`src/rtl/keypad_scanner.sv`:
```
// 4x4 keypad scanner: walks an active-low column drive, samples synchronized rows,
// and debounces whole-scan results into a one-cycle key strobe plus a held flag.
module keypad_scanner #(
  parameter int SETTLE_CYCLES  = 2,
  parameter int DEBOUNCE_SCANS = 4
) (
  input  logic       clk,
  input  logic       reset,
  input  logic [3:0] keyPad_row,
  output logic [3:0] keyPad_column,
  output logic [3:0] key_code,
  output logic       key_valid,
  output logic       key_held
);

  localparam int WIN   = SETTLE_CYCLES + 2;
  localparam int WIN_W = $clog2(WIN);
  localparam logic [WIN_W-1:0] WIN_LAST = WIN_W'(WIN - 1);
  localparam logic [3:0] DB_N = 4'(DEBOUNCE_SCANS);

  typedef enum logic {RELEASED, PRESSED} db_state_t;

  logic [3:0]       row_sync_p0, row_sync_p1;
  logic [WIN_W-1:0] win_cnt;
  logic [1:0]       col_idx;
  logic [1:0]       hit_n;
  logic [3:0]       hit_code;
  db_state_t        state;
  logic [3:0]       cnt, cand;

  logic [3:0] closed;
  logic [2:0] cur_n, scan_n_raw;
  logic [1:0] scan_n, col_next;
  logic [3:0] cur_code, scan_code, cnt_inc, rel_cnt;
  logic       sample;

  function automatic logic [3:0] key_map(input logic [1:0] r, input logic [1:0] c);
    logic [3:0] code;
    case ({r, c})
      4'd0:  code = 4'h1;
      4'd1:  code = 4'h2;
      4'd2:  code = 4'h3;
      4'd3:  code = 4'hA;
      4'd4:  code = 4'h4;
      4'd5:  code = 4'h5;
      4'd6:  code = 4'h6;
      4'd7:  code = 4'hB;
      4'd8:  code = 4'h7;
      4'd9:  code = 4'h8;
      4'd10: code = 4'h9;
      4'd11: code = 4'hC;
      4'd12: code = 4'hE;
      4'd13: code = 4'h0;
      4'd14: code = 4'hF;
      default: code = 4'hD;
    endcase
    return code;
  endfunction

  function automatic logic [2:0] pop4(input logic [3:0] v);
    return {2'b00, v[0]} + {2'b00, v[1]} + {2'b00, v[2]} + {2'b00, v[3]};
  endfunction

  function automatic logic [1:0] row_of(input logic [3:0] v);
    logic [1:0] r;
    if (v[0])      r = 2'd0;
    else if (v[1]) r = 2'd1;
    else if (v[2]) r = 2'd2;
    else           r = 2'd3;
    return r;
  endfunction

  // Scan accumulation: hit_n saturates at 2 so any second contact marks the scan as MULTI
  always_comb begin
    closed     = ~row_sync_p1;
    cur_n      = pop4(closed);
    cur_code   = key_map(row_of(closed), col_idx);
    scan_n_raw = {1'b0, hit_n} + cur_n;
    scan_n     = (scan_n_raw >= 3'd2) ? 2'd2 : scan_n_raw[1:0];
    scan_code  = (cur_n == 3'd1) ? cur_code : hit_code;
    sample     = (win_cnt == WIN_LAST);
    col_next   = col_idx + 2'd1;
    cnt_inc    = cnt + 4'd1;
    rel_cnt    = (scan_code == cand && cnt != 4'd0) ? cnt_inc : 4'd1;
  end

  always_ff @(posedge clk) begin
    if (reset) begin
      row_sync_p0   <= 4'b1111;
      row_sync_p1   <= 4'b1111;
      win_cnt       <= '0;
      col_idx       <= 2'd0;
      keyPad_column <= 4'b1110;
      hit_n         <= 2'd0;
      hit_code      <= 4'h0;
      state         <= RELEASED;
      cnt           <= 4'd0;
      cand          <= 4'h0;
      key_code      <= 4'h0;
      key_valid     <= 1'b0;
      key_held      <= 1'b0;
    end else begin
      row_sync_p0 <= keyPad_row;
      row_sync_p1 <= row_sync_p0;
      key_valid   <= 1'b0;
      if (sample) begin
        win_cnt       <= '0;
        col_idx       <= col_next;
        keyPad_column <= ~(4'b0001 << col_next);
        if (col_idx == 2'd3) begin
          hit_n    <= 2'd0;
          hit_code <= 4'h0;
          case (state)
            RELEASED: begin
              if (scan_n == 2'd1) begin
                cand <= scan_code;
                if (rel_cnt == DB_N) begin
                  key_code  <= scan_code;
                  key_valid <= 1'b1;
                  key_held  <= 1'b1;
                  cnt       <= 4'd0;
                  state     <= PRESSED;
                end else begin
                  cnt <= rel_cnt;
                end
              end else begin
                cnt <= 4'd0;
              end
            end
            default: begin
              // Any contact while pressed restarts the release count; no rollover to a new key
              if (scan_n == 2'd0) begin
                if (cnt_inc == DB_N) begin
                  key_held <= 1'b0;
                  cnt      <= 4'd0;
                  state    <= RELEASED;
                end else begin
                  cnt <= cnt_inc;
                end
              end else begin
                cnt <= 4'd0;
              end
            end
          endcase
        end else begin
          hit_n    <= scan_n;
          hit_code <= scan_code;
        end
      end else begin
        win_cnt <= win_cnt + 1'b1;
      end
    end
  end

endmodule

```
`config.mk`:
```
export PLATFORM = ihp-sg13g2
export DESIGN_NAME = keypad_scanner
export DESIGN_NICKNAME = d
export VERILOG_FILES = /design/src/rtl/keypad_scanner.sv
export SDC_FILE = /design/constraint.sdc
export NUM_CORES = 1
export LEC_CHECK = 0
export BUFFER_PORTS_ARGS = -buffer_cell sg13g2_buf_2
export CAP_MARGIN = 0
export CELL_PAD_IN_SITES_DETAIL_PLACEMENT = 0
export CELL_PAD_IN_SITES_GLOBAL_PLACEMENT = 1
export CORE_MARGIN = 25
export CORE_UTILIZATION = 40
export CTS_CLUSTER_DIAMETER = 150
export CTS_CLUSTER_SIZE = 7
export DETAILED_ROUTE_END_ITERATION = 7
export PLACE_DENSITY = 0.78
export SKIP_LAST_GASP = 1
export SLEW_MARGIN = 10
export SYNTH_ARGS = -nofsm -noshare
export SYNTH_HDL_FRONTEND = slang
export SYNTH_SLANG_ARGS = --single-unit
```
`constraint.sdc`:
```
create_clock -name clk -period 4.2 [get_ports clk]
set_input_delay 0.21 -clock clk [delete_from_list [all_inputs] [get_ports clk]]
set_output_delay 0.21 -clock clk [all_outputs]
set_load 0.01 [all_outputs]
```
==> key figures, run 1 <==
Floorplanning
  • Num ports: 16
  • Die Wd: between 100 and 150 um
  • Starting Density: roughly two fifths
  • Row count: 25
  • Die Ht: between 100 and 150 um
  • Die area: between 0.02 and 0.025 mm2
  • Core Area: roughly 0.009 mm2
  • TAP cells: 0

Timing
  • Final Hold Violating Endpoints: 0
  • Setup violations, final: 0
  • Clock Skew: approximately 0.004 ns
  • Max-slew headroom: approximately four fifths
  • Min Tclk post-route: ~1.7 ns
  • Least-Margin Pin Slew: approximately 0.49 ns
  • Final TNS setup: 0 ns
  • Max-fanout violation count: 0
  • Fin crit share: ~41%
  • Max Fclk: 575 MHz
  • RSZ-0062 raised after global routing: false
  • Final max-slew violation count: 0

Synthesis
  • Mapped Area: ~0.0038 mm2
  • Post-synth cell types: 33
  • Sequential share of the synthesized area: roughly 47%
  • Post-synthesis cell count: between 200 and 250
  • Synth warn: 1
  • Synth Area per Inst: between 15 and 20 um2
  • Synth Register Bits: 37

Power
  • Peak VDD IR: between 1 and 1.5 mV
  • Sw power: 0.121 mW
  • Comb pwr share: 7.8%
  • Cell leakage power: between 300 and 400 nW
  • Switching share of power: approximately 17%
  • Power share of the clock group: 23.5%
  • PwrDens: 162 mW/mm2
  • Total chip power: approximately 0.7 mW
  • Internal power: 0.575 mW
  • Seq pwr share: 68.7%

Critical path
  • Critical Path RT: approximately 4.3 ns
  • Crit-path most repeated cell: a221oi_1
  • CP bufs+invs: 1
  • Worst path slowest cell: dfrbpq_1
  • Worst stage delay on the critical path: ~0.28 ns
  • Setup CP Type: reg2reg
  • WP data arrival: between 1.5 and 2 ns
  • Crit Path Max Fanout: 8
  • Worst path cell trace: xnor2_1 > nand2b_2 > a221oi_1 > o21ai_1 > a221oi_1 > buf_1 > nand2_1 > a221oi_1
  • CP Capture Type: flip-flop
  • Worst Setup Start Kind: flip-flop
  • R2R setup slack: around 2.5 ns
  • Crit path max-delay family: compound AO/OA/AOI/OAI gates

CTS
  • Num CTS Buffers: 9
  • Post-CTS Resized: 0
  • Hold Buf Count CTS: 0
  • Root Driver: buf_4
  • CTS tree: built
  • CTS sink cnt: 37
  • Clock Latency Late Sink: approximately 0.23 ns
  • Clock Pin Slew Worst Setup and Hold Paths: roughly 0.04 ns
  • Setup Buffers After CTS: 0
  • H-Tree Depth: 3
  • Max Buffers Root-to-Sink: 2

GRT
  • Initial antenna violation count: 0
  • First-pass GRT wire length: 10800 um
  • Largest net degree at the start of global routing: 9
  • Vias in the first global route: around 1800
  • All-Layer GR Usage: 4.43%
  • Total grt overflow: 0

Drt
  • Metal3 wire length: between 2000 and 3000 um
  • Wirelength, routed: 6350 um
  • Total number of vias: about 1800
  • DRT Pass-1 Iters: 4
  • Residual DRC count: 0
  • Routed Antenna Nets: 0
  • DR WL/cell: just over 20 um
  • Metal4 Routed Length: roughly 140 um
  • Drt first-iter violations: between 70 and 80
  • Vias per Instance: 5.67
  • DRT Metal2 WL: 3410 um

Status
  • Outcome: finished clean

Flow run
  • Max_cap viols: 0

Min path
  • Worst min path class: in2reg

Finish
  • Area grow syn2layout: 12.0%
  • Multi-input gate area: between 0.0015 and 0.002 mm2
  • Fill cell count: about 580
  • Storage cell area: about 0.0018 mm2
  • Layout Nets: ~320
  • # diodes: 0
  • Share of post-route cells with drive strength above 1: 8.68%

Placed design
  • DP HPWL: around 5000 um
  • Placer's final routability congestion estimate: between 0.4 and 0.5
  • Port bufs: 15
==> registers in the layout, indices dropped and copies added (netlist names) <==
name,cells
cand,4
cnt,4
col_idx,2
hit_code,4
hit_n,2
keyPad_column,4
key_code,4
key_held,1
key_valid,1
row_sync_p0,4
row_sync_p1,4
state,1
win_cnt,2
==> cells by family (layout without fill, tap and decap cells) <==
logic type,count (synthesis),count (layout),synth area share (%)
other,1,37,0.189
DFF,37,37,47.3
buffers and inverters,36,63,7.91
xor gates and xnor gates,7,7,2.65
AOI/OAI and AO/OA,61,61,16.7
and+or+nand+nor,106,106,25.3
==> final timing paths <==
path	startpoint	to	cells past startpoint
max	row_sync_p1[3]	key_held	8
min	keyPad_row[0]	row_sync_p0[0]	2
max reg2reg	row_sync_p1[3]	key_held	8
min reg2reg	row_sync_p0[3]	row_sync_p1[3]	1
==> metrics by stage <==
stage	instances	setup WS, ns	cell area (um2)	utilization (%)	hold WS [ns]
final	311	2.46	4290	46.9	0.141
after floorplan	284	2.70	4090	-	0.266
after detailed placement	299	2.49	4150	45.2	0.271
after global routing	311	2.27	4290	46.9	0.116
after global placement	299	2.51	4150	45.2	0.277
after CTS	311	2.47	4290	46.9	0.130
==> layout by cell type, fill, tap and decap left out, types with 2 or more instances in the layout <==
master,instances
a21o_1,12
a21oi_1,20
a221oi_1,5
a22oi_1,8
and2_1,4
and3_1,2
and4_1,2
buf_1,13
buf_2,15
buf_4,9
dfrbpq_1,37
inv_1,26
nand2_1,19
nand2b_1,9
nand3_1,12
nand3b_1,6
nand4_1,2
nor2_1,17
nor2b_1,3
nor3_1,10
nor4_1,2
o21ai_1,16
or2_1,11
or3_1,3
tiehi,37
xnor2_1,6
==> power by group through the flow <==
stage	clock, mW	combinational (mW)	sequential, mW
after global routing	0.184	0.0624	0.478
after floorplan	0	0.0469	0.482
after global placement	0	0.0543	0.483
after CTS	0.170	0.0544	0.478
after detailed placement	0	0.0542	0.483
final	0.164	0.0543	0.478
==> synth_stat cells <==
library cell | instances | area (um2)
dfrbpq_1 | 37 | 1810
inv_1 | 23 | 125
a21oi_1 | 20 | 181
nand2_1 | 19 | 138
nor2_1 | 17 | 123
o21ai_1 | 16 | 145
a21o_1 | 12 | 152
nand3_1 | 12 | 109
or2_1 | 11 | 99.8
nor3_1 | 10 | 90.7
nand2b_1 | 9 | 81.6
a22oi_1 | 8 | 86.8
buf_1 | 6 | 43.5
nand3b_1 | 6 | 76.2
xnor2_1 | 6 | 87.1
a221oi_1 | 5 | 72.6
and2_1 | 4 | 36.3
buf_2 | 3 | 27.2
nor2b_1 | 3 | 27.2
or3_1 | 3 | 38.1
and3_1 | 2 | 25.4
and4_1 | 2 | 29.0
buf_8 | 2 | 47.2
nand4_1 | 2 | 21.8
nor4_1 | 2 | 21.8
buf_16 | 1 | 45.4
buf_4 | 1 | 14.5
nand2_2 | 1 | 10.9
nand2b_2 | 1 | 14.5
or2_2 | 1 | 10.9
or4_1 | 1 | 14.5
tiehi | 1 | 7.26
xor2_1 | 1 | 14.5
==> worst reg2reg max path: stages (launching register included) <==
cell and delay [ns]:
dfrbpq_1 0.28, xnor2_1 0.16, nand2b_2 0.18, a221oi_1 0.26, o21ai_1 0.12, a221oi_1 0.19, buf_1 0.19, nand2_1 0.10
a221oi_1 0.13
==> routing by layer <==
metal / part of all wire, % / track usage [%]
Metal2: 54 / 11.3
Metal3: 44 / 6.89
Metal4: 2.1 / 0
Metal5: 0 / 0
==> final cells by class <==
cell class,count,area share (%)
flip-flops and latches,37,42.2
multi-input cells,174,39.8
tie cells,37,6.26
repair buffers,28,5.37
clock buffers,9,3.04
inverters,23,2.92
clock inverters,3,0.380
(Power assumes the default switching activity.)
==> inputs of run 2 (changes only) <==
- ABC_AREA: not set -> 1
- PLACE_DENSITY: 0.78 -> 0.79
- clock period: 4.2 -> 1.72 ns (I/O delays scaled with it)
==> key figures, run 2 <==
Timing
  • WHS: 0.0341 ns (-0.106 ns)
  • Clock Skew: 0.00536 ns (+0.00147 ns)
  • Least-Margin Pin Slew: 0.280 ns (-0.206 ns)
  • Max-fanout violation count: 0 (unchanged)
  • Max Fclk: 636 MHz (+11%)
  • Final Hold Violating Endpoints: 0 (unchanged)
  • Fin crit share: 91.5% (+50 points)
  • Max-slew headroom: 88.8% (+8.2 points)
  • Min Tclk post-route: 1.57 ns (-0.166 ns)
  • Final TNS setup: 0 ns (unchanged)
  • RSZ-0062 raised after global routing: true
  • Final max-slew violation count: 0 (unchanged)
  • Final setup margin: 0.146 ns (-2.31 ns)
  • Setup violations, final: 0 (unchanged)

Drt
  • Total number of vias: 1532 (-13%)
  • Drt first-iter violations: 55 (-23%)
  • DRT Metal2 WL: 2900 um (-15%)
  • Routed Antenna Nets: 0 (unchanged)
  • Metal3 wire length: 2470 um (-12%)
  • Vias per Instance: 4.93 (-13%)
  • DR WL/cell: 17.4 um (-15%)
  • Metal4 Routed Length: 52 um (-61%)
  • Max layer used: Metal5
  • DRT Pass-1 Iters: 4 (unchanged)
  • Wirelength, routed: 5420 um (-15%)
  • Residual DRC count: 0 (unchanged)

Finish
  • Most frequent cells in the layout: nand2_1, inv_1, tiehi, dfrbpq_1, nand3_1
  • Commonest non-fill, non-tap cell in the layout: nand2_1
  • Non-Filler Instances: 311 (unchanged)
  • Storage cell area: 0.00182 mm2 (+0.20%)
  • Area grow syn2layout: 21.0%
  • Share of post-route cells with drive strength above 1: 16.1% (+7.4 points)
  • Multi-input gate area: 0.00141 mm2 (-18%)
  • Final Core Density: 49.7% (+2.8 points)
  • Layout Nets: 316 (unchanged)
  • Fill cell count: 513 (-11%)
  • # diodes: 0 (unchanged)
  • Finished Cell Area: 0.00415 mm2 (-3.2%)

CTS
  • Max Buffers Root-to-Sink: 2 (unchanged)
  • Num CTS Buffers: 9 (unchanged)
  • Clock Latency Late Sink: 0.22 ns (about the same)
  • Clock Pin Slew Worst Setup and Hold Paths: 0.04 ns (about the same)
  • Root Driver: buf_4
  • CTS tree: built
  • H-Tree Depth: 3 (unchanged)
  • CTS sink cnt: 37 (unchanged)

Power
  • Sw power: 0.323 mW (+170%)
  • Power share of the clock group: 22.1% (-1.4 points)
  • Switching share of power: 18.2% (+0.81 points)
  • Total chip power: 1.77 mW (+150%)
  • Seq pwr share: 67.1% (-1.6 points)
  • Cell leakage power: 276 nW (-12%)
  • Internal power: 1.45 mW (+150%)
  • Comb pwr share: 10.8% (+3.0 points)
  • Peak VDD IR: 5.59 mV (+450%)
  • PwrDens: 426 mW/mm2 (+160%)

Floorplanning
  • Row count: 24 (-4.0%)
  • TAP cells: 0 (unchanged)
  • Die area: 0.0203 mm2 (-7.0%)
  • Core Area: 0.00836 mm2 (-8.8%)
  • Num ports: 16 (unchanged)
  • Die Ht: 143 um (-3.5%)
  • Starting Density: 41.1% (-0.76 points)
  • Die Wd: 143 um (-3.5%)

Critical path
  • Critical Path RT: 1.82 ns (-2.48 ns)
  • Crit Path Max Fanout: 6 (-2)
  • CP Capture Type: flip-flop
  • FF-to-FF path depth: 17 (+9)
  • Crit. Startpoint: row_sync_p1[0]
  • CP Capture Point: key_code[2]
  • Worst Setup Start Kind: flip-flop
  • Reg2Reg Capture Point: key_code[2]
  • Setup CP Type: reg2reg
  • R2R setup slack: 0.15 ns (-2.31 ns)
  • WP data arrival: 1.68 ns (-0.16 ns)
  • Worst r2r src: row_sync_p1[0]

Synthesis
  • Mapped Area: 0.00343 mm2 (-10%)
  • Most frequent cells after synthesis: nand2_1, dfrbpq_1, inv_1
  • Ys flop type: dfrbpq_1
  • Most area-consuming cells after synthesis: dfrbpq_1, nand2_1, inv_1
  • Synth warn: 1 (unchanged)
  • Synth area leader: dfrbpq_1
  • Synth Register Bits: 37 (unchanged)
  • Sequential share of the synthesized area: 52.8% (+5.5 points)
  • Synth Area per Inst: 14.6 um2 (-5.5%)
  • Post-synthesis cell count: 235 (-5.2%)
  • Post-synth cell types: 27 (-18%)
  • Top-count cell post-synth: nand2_1
  • Synth top area share: 52.8% (+5.5 points)

Placed design
  • Worst slack, placed: 0.00958 ns (-2.48 ns)
  • Placer's final routability congestion estimate: 0.479 (+4.8%)
  • Dpl cells: 290 (-3.0%)
  • Placement Cell Area: 0.00385 mm2 (-7.0%)
  • Port bufs: 15 (unchanged)
  • DP HPWL: 4240 um (-16%)

GRT
  • First-pass GRT wire length: 8830 um (-18%)
  • Initial antenna violation count: 0 (unchanged)
  • Total grt overflow: 0 (unchanged)
  • All-Layer GR Usage: 4.05% (-0.38 points)
  • Vias in the first global route: 1591 (-12%)
  • Largest net degree at the start of global routing: 9 (unchanged)

Min path
  • Worst min path class: in2reg

Status
  • Outcome: finished clean

Flow run
  • Max_cap viols: 0 (unchanged)
==> run 2: cell count changes in the layout (fill, tap and decap cells not counted), moves of 9 or more <==
| cell | previous run | this run |
|---|---|---|
| a21o_1 | 12 | 0 |
| inv_1 | 26 | 37 |
| nand2_1 | 19 | 41 |
| nand2_2 | 1 | 11 |
| nor3_1 | 10 | 1 |
| or2_1 | 11 | 1 |
==> run 2: area by class of cell <==
| type | instances | area share, % |
|---|---|---|
| sequential | 37 | 43.7 |
| inverter | 36 | 4.89 |
| timing repair buffer | 31 | 7.47 |
| multi-input combinational | 158 | 33.9 |
| tie | 37 | 6.46 |
| clock buffer | 9 | 3.14 |
| clock inverter | 3 | 0.393 |
==> run 2: worst min-delay path by stage <==
stage | start | endpoint | slack, ns | depth (start not counted)
final | keyPad_row[3] | row_sync_p0[3] | 0.03 | 2
after global routing | keyPad_row[3] | row_sync_p0[3] | 0.02 | 2
after CTS | keyPad_row[0] | row_sync_p0[0] | 0.008 | 2
after detailed placement | keyPad_row[0] | row_sync_p0[0] | 0.25 | 2
after global placement | keyPad_row[1] | row_sync_p0[1] | 0.25 | 2
after floorplan | reset | cnt[0] | 0.14 | 1
==> run 2: per-layer routing <==
metal | track usage [%] | vias to the layer above
Metal5 | 0 | -
Metal4 | 0 | 2
Metal3 | 6.79 | 12
Metal2 | 9.72 | 626
Metal1 | - | 892
==> run 2: what timing repair did <==
action,4_1_cts,5_1_grt
pin swaps,1,5
hold buffers,0,3
cloned,0,0
endpoints found under the hold margin,0,3
resized for setup,1,12
setup endpoints to repair,4,15
setup buffers,0,6
==> run 2: kinds of logic (layout without fill, tap and decap cells) <==
| family | Yosys count | count (layout) | synth area share, % |
|---|---|---|---|
| and+or+nand+nor | 119 | 119 | 29.5 |
| buffers and inverters | 39 | 79 | 6.71 |
| AOI/OAI and AO/OA | 38 | 38 | 10.4 |
| DFF | 37 | 37 | 52.8 |
| other | 1 | 37 | 0.211 |
| xor gates and xnor gates | 1 | 1 | 0.423 |
==> run 2: power groups by stage <==
stage	registers, mW	clock network (mW)	logic, mW
final	1.19	0.391	0.191
after global placement	1.20	0	0.178
after floorplan	1.20	0	0.143
after detailed placement	1.20	0	0.177
after global routing	1.19	0.452	0.220
after CTS	1.19	0.410	0.178
==> run 2: critical path: stages (launching register included) <==
cell,delay (ns)
dfrbpq_2,0.22
inv_4,0.03
nand2_2,0.04
nand3_1,0.12
nand3_1,0.11
nand2_1,0.08
nor2b_2,0.09
nand2b_1,0.12
nand2_2,0.07
nand2_2,0.05
nand2_1,0.04
inv_1,0.04
nor2_2,0.08
nand4_1,0.11
buf_4,0.13
nand2_1,0.04
nand2_1,0.05
nor2b_1,0.05
==> inputs of run 3 (changes only) <==
--- a/config.mk
+++ b/config.mk
@@ -6,5 +6,4 @@
 export NUM_CORES = 1
 export LEC_CHECK = 0
-export ABC_AREA = 1
 export BUFFER_PORTS_ARGS = -buffer_cell sg13g2_buf_2
 export CAP_MARGIN = 0
@@ -16,5 +15,6 @@
 export CTS_CLUSTER_SIZE = 7
 export DETAILED_ROUTE_END_ITERATION = 7
-export PLACE_DENSITY = 0.79
+export PLACE_DENSITY = 0.78
+export SKIP_CTS_REPAIR_TIMING = 1
 export SKIP_LAST_GASP = 1
 export SLEW_MARGIN = 10
==> constraint.sdc (replaced) <==
create_clock -name clk -period 1.72 [get_ports clk]
set_input_delay 0.344 -clock clk [delete_from_list [all_inputs] [get_ports clk]]
set_output_delay 0.344 -clock clk [all_outputs]
set_load 0.01 [all_outputs]
==> key figures, run 3 (synthesis gave the netlist of run 1 again) <==
Status
  • Outcome: finished clean

Drt
  • Max layer used: Metal4
  • Metal4 Routed Length: 97 um (+87%)
  • Wirelength, routed: 6440 um (+19%)
  • DR WL/cell: 20.0 um (+14%)
  • Routed Antenna Nets: 0 (unchanged)
  • Residual DRC count: 0 (unchanged)
  • Total number of vias: 1778 (+16%)
  • Drt first-iter violations: 72 (+31%)
  • Metal3 wire length: 2740 um (+11%)
  • DRT Pass-1 Iters: 5 (+1)
  • DRT Metal2 WL: 3610 um (+24%)
  • Vias per Instance: 5.50 (+12%)

CTS
  • Clock Latency Late Sink: 0.23 ns (about the same)
  • Root Driver: buf_4
  • H-Tree Depth: 3 (unchanged)
  • CTS tree: built
  • Clock Pin Slew Worst Setup and Hold Paths: 0.04 ns (about the same)
  • CTS sink cnt: 37 (unchanged)
  • Max Buffers Root-to-Sink: 2 (unchanged)
  • Num CTS Buffers: 9 (unchanged)

Timing
  • Max-slew headroom: 85.3% (-3.6 points)
  • Final Hold Violating Endpoints: 0 (unchanged)
  • Least-Margin Pin Slew: 0.369 ns (+0.0896 ns)
  • Setup violations, final: 0 (unchanged)
  • Fin crit share: 92.9% (+1.4 points)
  • Final max-slew violation count: 0 (unchanged)
  • Max Fclk: 626 MHz (-1.5%)
  • Final TNS setup: 0 ns (unchanged)
  • Min Tclk post-route: 1.60 ns (+0.0237 ns)
  • Clock Skew: 0.00591 ns (+0.000549 ns)
  • Max-fanout violation count: 0 (unchanged)
  • RSZ-0062 raised after global routing: true

Power
  • PwrDens: 388 mW/mm2 (-8.9%)
  • Cell leakage power: 311 nW (+13%)
  • Total chip power: 1.71 mW (-3.6%)
  • Peak VDD IR: 3.09 mV (-45%)

Floorplanning
  • Core Area: 0.00916 mm2 (+9.6%)
  • Row count: 25 (+4.2%)
  • Die area: 0.0219 mm2 (+7.5%)
  • TAP cells: 0 (unchanged)
  • Starting Density: 41.8% (+0.76 points)
  • Die Wd: 148 um (+3.7%)
  • Die Ht: 148 um (+3.7%)
  • Num ports: 16 (unchanged)

Placed design
  • Placer's final routability congestion estimate: 0.458 (-4.3%)
  • Port bufs: 15 (unchanged)
  • Dpl cells: 307 (+5.9%)
  • DP HPWL: 5110 um (+21%)

Finish
  • Fill cell count: 558 (+8.8%)
  • # diodes: 0 (unchanged)
  • Area grow syn2layout: 14.6%
  • Share of post-route cells with drive strength above 1: 10.5% (-5.6 points)
  • Commonest non-fill, non-tap cell in the layout: tiehi
  • Most frequent cells in the layout: tiehi, dfrbpq_1, inv_1
  • Non-Filler Instances: 323 (+3.9%)
  • Layout Nets: 328 (+3.8%)

Critical path
  • Worst Setup Start Kind: flip-flop
  • Crit Path Max Fanout: 7 (+1)
  • CP Capture Type: flip-flop
  • Setup CP Type: reg2reg
  • WP data arrival: 1.71 ns (+0.03 ns)
  • Critical Path RT: 1.84 ns (+0.02 ns)

Min path
  • Worst min path class: in2reg

GRT
  • Total grt overflow: 0 (unchanged)
  • Initial antenna violation count: 0 (unchanged)
  • Vias in the first global route: 1711 (+7.5%)
  • All-Layer GR Usage: 4.29% (+0.24 points)
  • Largest net degree at the start of global routing: 9 (unchanged)
  • First-pass GRT wire length: 10400 um (+18%)

Flow run
  • Max_cap viols: 0 (unchanged)
==> run 3: cell count changes in the layout (fill, tap and decap cells not counted), sizes merged, moves of 5 or more <==
cell	previous run	this run
nor3	1	10
or2	1	12
inv	39	26
a22oi	3	8
nand3	18	12
nor2b	8	3
buf	37	49
a21o	0	12
nand2	52	20
xnor2	1	6
==> run 3: final cells by class <==
type | count | area [um2] | share of cell area [%]
tie cells | 37 | 269 | 6.11
repair buffers | 40 | 327 | 7.43
clock inverters | 3 | 16.3 | 0.372
flip-flops and latches | 37 | 1810 | 41.3
inverters | 23 | 125 | 2.85
multi-input cells | 174 | 1710 | 39.0
clock buffers | 9 | 131 | 2.97
==> run 3: path summary, 6_finish.rpt <==
| kind | from | end | slack [ns] | cells past startpoint |
|---|---|---|---|---|
| worst max-delay path | row_sync_p1[1] | cnt[0] | 0.12 | 8 |
| worst min-delay path | keyPad_row[3] | row_sync_p0[3] | 0.28 | 2 |
| worst max register to register | row_sync_p1[1] | cnt[0] | 0.12 | 8 |
| worst min register to register | row_sync_p0[0] | row_sync_p1[0] | 0.29 | 1 |
==> run 3: critical path: stages, from the launching register on <==
cell	delay [ns]
dfrbpq_1	0.22
nand2b_1	0.14
a21o_1	0.18
a221oi_1	0.24
or3_1	0.14
and4_2	0.22
nand3_1	0.11
buf_2	0.11
a21o_1	0.11
==> run 3: per-stage QoR <==
| step | instance area (um2) | util, % | worst slack (ns) | hold WS [ns] |
|---|---|---|---|---|
| floorplan | 4090 | - | 0.217 | 0.266 |
| global placement | 4210 | 45.9 | 0.0646 | 0.273 |
| detailed placement | 4210 | 45.9 | 0.0410 | 0.273 |
| CTS | 4350 | 47.5 | 0.0206 | 0.269 |
| global route | 4390 | 47.9 | 0.000336 | 0.256 |
| finish | 4390 | 47.9 | 0.123 | 0.279 |
==> run 3: metal layers <==
layer | up-vias | track usage, %
Metal3 | 22 | 6.68
Metal1 | 990 | -
Metal5 | - | 0
Metal2 | 766 | 10.9
Metal4 | 0 | 0.0423
==> run 3: report_power, final <==
group          internal, mW  switching [mW]
clock network         0.197           0.200
logic                0.0546          0.0872
registers              1.16         0.00986
